$ cat src/rtl/mult_booth_unit.sv
// Sequential signed multiplier for the multicycle CPU datapath.
// Radix-2 Booth recoding, one iteration per clock. The 2*WIDTH product is
// presented on hi/lo and is held until the next completed multiply.
module mult_booth_unit #(
  parameter int WIDTH = 32,
  parameter int CNT_W = 6
) (
  input  logic             clk,
  input  logic             reset,
  input  logic [1:0]       mult_ctrl,
  input  logic [WIDTH-1:0] op_a,
  input  logic [WIDTH-1:0] op_b,
  output logic [WIDTH-1:0] hi,
  output logic [WIDTH-1:0] lo,
  output logic             busy,
  output logic             done
);

  localparam logic [1:0] CMD_START = 2'b01;
  localparam logic [1:0] CMD_ACK   = 2'b10;
  localparam logic [1:0] CMD_ABORT = 2'b11;

  typedef enum logic [1:0] {
    IDLE = 2'b00,
    RUN  = 2'b01,
    DONE = 2'b10
  } stateT;

  stateT                    state;
  logic signed [WIDTH-1:0]  accA;
  logic signed [WIDTH-1:0]  mcand;
  logic        [WIDTH-1:0]  mulQ;
  logic                     qMinus1;
  logic        [CNT_W-1:0]  iterCnt;

  logic signed [WIDTH-1:0]  nextA;
  logic        [WIDTH-1:0]  nextQ;
  logic                     nextQm1;
  logic                     lastIter;

  // One Booth iteration: conditional add/subtract of the multiplicand into
  // the accumulator, then an arithmetic right shift of {A,Q,Q-1}. The sum is
  // kept one bit wider so that subtracting the most-negative multiplicand
  // still yields the true sign, which is what gets shifted into A's MSB.
  function automatic logic [2*WIDTH:0] boothStep(
    input logic signed [WIDTH-1:0] acc,
    input logic        [WIDTH-1:0] q,
    input logic                    qm1,
    input logic signed [WIDTH-1:0] m
  );
    logic signed [WIDTH:0] accExt;
    logic signed [WIDTH:0] mExt;
    logic signed [WIDTH:0] sum;
    accExt = {acc[WIDTH-1], acc};
    mExt   = {m[WIDTH-1], m};
    case ({q[0], qm1})
      2'b01:   sum = accExt + mExt;
      2'b10:   sum = accExt - mExt;
      default: sum = accExt;
    endcase
    return {sum[WIDTH:1], sum[0], q[WIDTH-1:1], q[0]};
  endfunction

  // Next iteration values of the Booth datapath.
  always_comb begin
    {nextA, nextQ, nextQm1} = boothStep(accA, mulQ, qMinus1, mcand);
  end

  assign lastIter = (iterCnt == CNT_W'(WIDTH - 1));

  // Control FSM and datapath registers; all outputs are registered here.
  always_ff @(posedge clk or posedge reset) begin
    if (reset) begin
      state   <= IDLE;
      accA    <= '0;
      mcand   <= '0;
      mulQ    <= '0;
      qMinus1 <= 1'b0;
      iterCnt <= '0;
      hi      <= '0;
      lo      <= '0;
      busy    <= 1'b0;
      done    <= 1'b0;
    end else begin
      case (state)
        IDLE: begin
          if (mult_ctrl == CMD_START) begin
            mcand   <= op_a;
            mulQ    <= op_b;
            accA    <= '0;
            qMinus1 <= 1'b0;
            iterCnt <= '0;
            busy    <= 1'b1;
            state   <= RUN;
          end
        end

        RUN: begin
          if (mult_ctrl == CMD_ABORT) begin
            busy  <= 1'b0;
            state <= IDLE;
          end else begin
            accA    <= nextA;
            mulQ    <= nextQ;
            qMinus1 <= nextQm1;
            iterCnt <= iterCnt + 1'b1;
            if (lastIter) begin
              hi    <= nextA;
              lo    <= nextQ;
              done  <= 1'b1;
              busy  <= 1'b0;
              state <= DONE;
            end
          end
        end

        DONE: begin
          if (mult_ctrl == CMD_START) begin
            // Implicit acknowledge plus a fresh start; hi/lo keep the old
            // product until the new one completes.
            mcand   <= op_a;
            mulQ    <= op_b;
            accA    <= '0;
            qMinus1 <= 1'b0;
            iterCnt <= '0;
            done    <= 1'b0;
            busy    <= 1'b1;
            state   <= RUN;
          end else if (mult_ctrl == CMD_ACK || mult_ctrl == CMD_ABORT) begin
            done  <= 1'b0;
            state <= IDLE;
          end
        end

        default: begin
          busy  <= 1'b0;
          done  <= 1'b0;
          state <= IDLE;
        end
      endcase
    end
  end

endmodule

$ cat config.mk
export PLATFORM = asap7
export DESIGN_NAME = mult_booth_unit
export DESIGN_NICKNAME = d
export VERILOG_FILES = /design/src/rtl/mult_booth_unit.sv
export SDC_FILE = /design/constraint.sdc
export NUM_CORES = 1
export LEC_CHECK = 0
export CAP_MARGIN = 20
export CELL_PAD_IN_SITES_DETAIL_PLACEMENT = 2
export CELL_PAD_IN_SITES_GLOBAL_PLACEMENT = 2
export CORE_MARGIN = 1
export CORE_UTILIZATION = 45
export CORNER = TC
export CTS_CLUSTER_DIAMETER = 25
export DETAILED_ROUTE_END_ITERATION = 12
export DONT_BUFFER_PORTS = 1
export PLACE_DENSITY_LB_ADDON = 0.3
export SYNTH_ARGS = -nofsm -noshare
export SYNTH_HDL_FRONTEND = slang
export SYNTH_SLANG_ARGS = --single-unit
$ cat constraint.sdc
# times in ps, capacitances in fF
create_clock -name clk -period 910 [get_ports clk]
set_clock_uncertainty 15 [all_clocks]
set_input_delay 45.5 -clock clk [delete_from_list [all_inputs] [get_ports clk]]
set_output_delay 45.5 -clock clk [all_outputs]
set_load 5 [all_outputs]
==> summary.md, run 1 <==
| Metric | Value |
|---|---|
| Sequential Power Share | `between 20 and 25%` |
| Maximum vdd ir drop | `2.414 mV` |
| PD cells | `8158 nW/um^2` |
| GR Overflow Total | `0` |
| Pre-CTS setup slack | `314.2 ps` |
| Commonest non-fill, non-tap cells in the layout | `228 x BUFx2, 171 x DFFASRHQNx1, 171 x TIEHIx1` |
| Final Hold Fails | `0` |
| Maxcap violations | `0` |
| Yosys top cell by area | `DFFASRHQNx1` |
| Hpwl dp | `2.994 mm` |
| First-pass GRT wire length | `7.343 mm` |
| R2r setup slk | `between 200 and 300 ps` |
| Initial core utilization | `45.35%` |
| Post-synthesis sequential area ratio | `37.72%` |
| Post-synth top area share | `37.72%` |
| Deepest clock path buffer count | `2` |
| Clock power frac | `~11%` |
| Port bufs | `0` |
| Fin Setup TNS | `0 ps` |
| Logic gate share of total power | `66.2%` |
| Total track usage | `about an eighth` |
| Synth Instances | `1239` |
| Syn Area/Cell | `around 0.14 sq um` |
| Die Wd | `21.54 microns` |
| Final WL | `4.790 mm` |
| Worst reg2reg path depth | `12` |
| Synthesized area | `171.9 sq um` |
| Routed Antenna Nets | `0` |
| Postcts setup bufs | `0` |
| Layout cell share with drive strength beyond 1 | `42.46%` |
| Commonest non-fill, non-tap cell in the layout | `BUFx2` |
| Seq. cell area | `64.82 sq um` |
| CTS Sinks | `171` |
| CP Launch Point | `mcand[2]` |
| CP Data Required Time | `965 ps` |
| Worst path arrival time | `669 ps` |
| Drt pass-1 iters | `4` |
| Multi-input logic area | `95.19 sq um` |
| Layout Utilization | `a little over half` |
| Clock root cell | `BUFx4` |
| Sw frac | `around 44%` |
| Stages on the worst setup path | `12` |
| Register bit count reported by yosys | `approximately 170` |
| Leak | `0.1433 uW` |
| Vias in the first global route | `12674` |
| CP endpoint | `hi[31]` |
| # nets final | `about 1700` |
| Initial DRC count | `between 200 and 300` |
| Hold crit path type | `primary input to register` |
| Vias per cell | `7.575` |
| Layout fillers | `2616` |
| Slowest cell on the critical path | `DFFASRHQNx1` |
| P&R area growth vs syn | `17.07%` |
| Final worst setup slack | `between 200 and 300 ps` |
| R2r endpoint | `hi[31]` |
| R2r startpoint | `mcand[2]` |
| DR WL/cell | `2.748 microns` |
| GPL Wtd Cong | `0.5743` |
| Total CTS buffers | `17` |
| CTS HTree Levels | `4` |
| Final setup violation count | `0` |
| Die H | `21.54 microns` |
| Startpoint Class | `register` |
| CP Max Fanout | `23` |
| Core area | `379.0 sq um` |
| ANT cells | `0` |
| Ports | `134` |
| Internal power | `slightly above 900 uW` |
| Synth Flop Type | `DFFASRHQNx1` |
| Crit-path cells | `AND5x2 > AND5x1 > AO32x1 > XOR2x2 > XNOR2x2 > OR4x1 > INVx1 > AOI221x1 > OA211x2 > OA21x2 > NAND2x1 > AND4x1` |
| FP Rows | `72` |
| Vias post-DR | `13204` |
| Full die area | `between 400 and 500 sq um` |
| Clock slew at reported path FFs | `20 ps` |
| Setup Crit Path Kind | `register to register` |
| RSZ-0062 raised after global routing | `no` |
| Worst Setup End Kind | `register` |
| Number of distinct library cells after synthesis | `45` |
| Drt drc | `0` |
| Largest net degree at the start of global routing | `125` |
| Slew HR | `approximately 17%` |
| Worst path max stage delay | `96 ps` |
| Top cells by area, synth | `DFFASRHQNx1 38%, NAND2x1 6.4%, OA21x2 6.2%` |
| Pins Over Slew Limit | `0` |
| Worst-Margin Slew | `264.2 ps` |
| Synth Warn # | `1` |
| Switch Pwr | `719.6 uW` |
| Worst Path Buf+Inv | `1` |
| Status | `finished clean` |
| Fin crit share | `67.46%` |
| CTS tree | `done` |
| Period minus WS final | `approximately 610 ps` |
| Clock Latency Late Sink | `between 90 and 100 ps` |
| Ys async rst share | `100.0%` |
| Largest delay contributor family on the critical path | `simple AND/OR/NAND/NOR gates` |
| Max Clk Rate | `1.629 GHz` |
[cell type report]
type                            count  share of cell area [%]
Timing Repair Buffer              236                   8.819
Tap cell                          144                   2.087
Inverter                          134                   2.949
Sequential cell                   171                   32.22
Clock buffer                       18                   1.710
Tie cell                          171                   3.717
Clock inverter                     13                   1.188
Multi-Input combinational cell    856                   47.31
[per-layer routing]
layer	vias up	wire length, microns	GRT usage, %
M7	-	0	0
M6	0	0	0
M5	0	107	2.639
M4	108	348	2.806
M3	694	2502	27.31
M2	7691	1831	28.77
M1	4711	-	-
[power by group through the flow]
stage          Combinational [uW]  Sequential (uW)  Clock, uW
5_1_grt                      1130              376        194
4_1_cts                      1070              368        185
6_report                     1090              371        184
3_5_place_dp                 1030              372          0
2_1_floorplan                 973              331          0
3_3_place_gp                 1020              371          0
[state kept, by name, summed over array words and instances, names as in the netlist]
| register | count |
|---|---|
| state | 2 |
| iterCnt | 6 |
| qMinus1 | 1 |
| done | 1 |
| mulQ | 32 |
| accA | 32 |
| lo | 32 |
| mcand | 32 |
| hi | 32 |
| busy | 1 |
[worst reg2reg max path, stage by stage, from the launching register on]
cell	delay [ps]
DFFASRHQNx1	96
AND5x2	89
AND5x1	68
AO32x1	38
XOR2x2	33
XNOR2x2	43
OR4x1	44
INVx1	14
AOI221x1	22
OA211x2	54
OA21x2	34
NAND2x1	15
AND4x1	31
[metrics by stage]
stage                     cells  area, sq um  hold WS, ps  total power (uW)
final                      1743        201.2        6.749              1641
after global routing       1743        201.2       0.4464              1698
after CTS                  1740        200.6       0.1274              1628
after detailed placement   1484        178.4        39.06              1405
after global placement     1484        178.4        38.36              1391
after floorplan            1409        179.3        40.13              1304
[cells by family (layout without fill, tap and decap cells)]
logic type,count (synthesis),after routing,synth area share (%)
flip-flops,171,171,37.72
buffers and inverters,211,401,6.871
other,1,171,0.02545
XOR/XNOR,111,111,10.44
adder cells (fa/ha/maj),24,24,1.875
AND/OR/NAND/NOR,369,369,19.79
AO/OA/AOI/OAI,352,352,23.28
[cells in the mapped netlist (11+ instances only)]
library cell	instances
INVx1	133
OA21x2	104
AND2x2	79
AOI21x1	55
AND4x1	22
NOR2x1	24
AO21x1	60
OR3x1	25
MAJx2	23
AND3x1	20
BUFx2	68
AO32x1	20
XNOR2x2	59
OR4x1	15
NAND2x1	126
AO22x1	11
OAI21x1	14
OAI22x1	20
OA211x2	45
XOR2x2	42
OR2x2	40
DFFASRHQNx1	171
[how the worst min path moves through the flow]
stage,slack (ps),cells after the start,to,startpoint
2_1_floorplan,40,1,hi[20],hi[20]
3_3_place_gp,38,1,hi[22],reset
3_5_place_dp,39,1,hi[22],reset
4_1_cts,0.1,5,busy,mult_ctrl[1]
5_1_grt,0.4,5,busy,mult_ctrl[1]
6_report,7,2,accA[27],mult_ctrl[1]
[timing repair]
action | 4_1_cts | 5_1_grt
hold endpoints to repair | 115 | 58
gates resized for setup | 0 | 0
hold buffers | 225 | 2
(Power assumes the default switching activity.)
==> run 2, diff against run 1 <==
CORE_UTILIZATION = 39   (was 45)
clock period = 508 ps   (was 910 ps; I/O delays follow)
==> run 2 against run 1 <==
Compared with the run above: the run now ends with setup timing unresolved; non-clock buffer count increased by 184; fmax increased by 17%; flip-flop and latch count unchanged; sequential share of layout area decreased by 2.5 points; critical path depth increased by 1; clock power increased by 89%; worst setup slack got worse by 310 ps; cell count increased by 11%; die area increased by 14%; via count increased by 4.6%; critical path type unchanged; largest cell class unchanged; largest power group unchanged.
==> summary.md, run 2 (synthesis gave the netlist of run 1 again) <==
| Metric | Value |
|---|---|
| Final WL | `5.092 mm` |
| DR WL/cell | `2.627 microns` |
| Hold_ws | `between 6 and 7 ps` |
| Worst path arrival time | `roughly 580 ps` |
| Max Clk Rate | `1.907 GHz` |
| Layout fillers | `2930` |
| Commonest non-fill, non-tap cell in the layout | `BUFx2` |
| Clock root cell | `BUFx4` |
| Drt pass-1 iters | `4` |
| Final non-filler cell area | `about 220 sq um` |
| Die H | `22.99 microns` |
| Die Wd | `22.99 microns` |
| Hold crit path type | `primary input to register` |
| Vias post-DR | `13809` |
| CTS HTree Levels | `4` |
| Vias in the first global route | `13524` |
| Slew HR | `33.00%` |
| RSZ-0062 raised after global routing | `yes` |
| Layout cell share with drive strength beyond 1 | `between 40% and 50%` |
| Maximum vdd ir drop | `4.265 mV` |
| Slowest cell on the critical path | `DFFASRHQNx1` |
| Ports | `134` |
| Worst-Margin Slew | `214.4 ps` |
| Port bufs | `0` |
| FP Rows | `just under 80` |
| DP Area | `188.1 sq um` |
| PD cells | `14880 nW/um^2` |
| Final setup violation count | `31` |
| Worst Setup End Kind | `register` |
| Worst path max stage delay | `66 ps` |
| Hpwl dp | `3.258 mm` |
| Initial DRC count | `293` |
| # nets final | `1840` |
| Final Hold Fails | `0` |
| Routed Antenna Nets | `0` |
| Total CTS buffers | `17` |
| GR Overflow Total | `0` |
| Full die area | `roughly 530 sq um` |
| Maxcap violations | `0` |
| Leak | `~0.17 uW` |
| Pre-CTS setup slack | `-11.80 ps` |
| Clock Latency Late Sink | `about 90 ps` |
| Largest net degree at the start of global routing | `between 100 and 150` |
| CP Data Required Time | `559 ps` |
| CTS tree | `done` |
| Commonest non-fill, non-tap cells in the layout | `296 x BUFx2, 171 x DFFASRHQNx1, 171 x TIEHIx1` |
| Total track usage | `approximately an eighth` |
| Clock slew at reported path FFs | `between 20 and 25 ps` |
| CP Max Fanout | `8` |
| Failing checks | `setup timing` |
| Final worst setup slack | `-16.30 ps` |
| CTS Sinks | `171` |
| GPL Wtd Cong | `0.5755` |
| Period minus WS final | `524.3 ps` |
| Deepest clock path buffer count | `2` |
| Setup Crit Path Kind | `register to register` |
| Vias per cell | `7.125` |
| Initial core utilization | `39.46%` |
| Status | `finished, violations left` |
| Crit-path cells | `AND5x2 > BUFx6f > AO32x1 > XOR2x2 > XNOR2x2 > OR4x1 > OR2x2 > AO21x1 > AND3x4 > XOR2x2 > AND2x2 > XNOR2x2 > OAI22x1` |
| P&R area growth vs syn | `27.04%` |
| Fin crit share | `103.2%` |
| Drt drc | `0` |
| ANT cells | `0` |
| Pins Over Slew Limit | `0` |
| First-pass GRT wire length | `7.785 mm` |
| Core area | `435.6 sq um` |
| Startpoint Class | `register` |
[run 2: cell count changes in the layout (fill, tap and decap cells not counted), sizes merged]
cell / change
BUF: +185
[run 2: power breakdown]
part	internal, uW	switching (uW)
Combinational	1230	1040
Sequential	490	141
Clock	164	182
Total	1890	1360
[run 2: worst paths after layout]
kind	slack, ps	start	to	depth (start not counted)
setup / recovery	-16	mcand[0]	accA[14]	13
hold / removal	6	op_b[0]	mulQ[0]	6
setup reg to reg	-16	mcand[0]	accA[14]	13
hold reg to reg	43	hi[20]	hi[20]	1
max in group asynchronous	378	reset	hi[0]	7
min in group asynchronous	16	reset	lo[2]	7
[run 2: area by class of cell]
class / instances / area (sq um) / share of cell area, %
Timing Repair Buffer: 420 / 33.34 / 15.27
Sequential cell: 171 / 64.82 / 29.69
Multi-Input combinational cell: 856 / 96.08 / 44.00
Clock buffer: 19 / 3.616 / 1.656
Tie cell: 171 / 7.480 / 3.425
Tap cell: 154 / 4.491 / 2.057
Clock inverter: 13 / 2.522 / 1.155
Inverter: 134 / 5.992 / 2.744
[run 2: per-layer routing]
metal / vias to the layer above / wire [microns] / track usage, %
M7: - / 0 / 0
M6: 0 / 0 / 0
M5: 0 / 103 / 2.232
M4: 107 / 268 / 2.334
M3: 530 / 2702 / 25.47
M2: 8090 / 2017 / 26.26
M1: 5082 / - / -
[run 2: stage by stage]
step	TNS [ps]	total power, uW	utilization [%]	instances
2_1_floorplan	-45.00	2344	-	1409
3_3_place_gp	-31.84	2689	43.19	1593
3_5_place_dp	-132.0	2717	43.19	1593
4_1_cts	-123.0	3194	49.74	1923
5_1_grt	-673.6	3368	50.13	1938
6_report	-269.5	3249	50.13	1938
[run 2: repair_timing]
| action | CTS | global route |
|---|---|---|
| setup buffers | 4 | 14 |
| hold endpoints to repair | 176 | 4 |
| endpoints found under the setup margin | 38 | 43 |
| hold buffers | 295 | 1 |
| pin swaps | 29 | 50 |
[run 2: worst max-delay path, delay by kind of cell, from the launching register on]
family                 cells  cell delay (ps)
flip-flops                 1               66
AND/OR/NAND/NOR            5              164
AO/OA/AOI/OAI              3               76
XOR/XNOR                   4              149
buffers and inverters      1               26
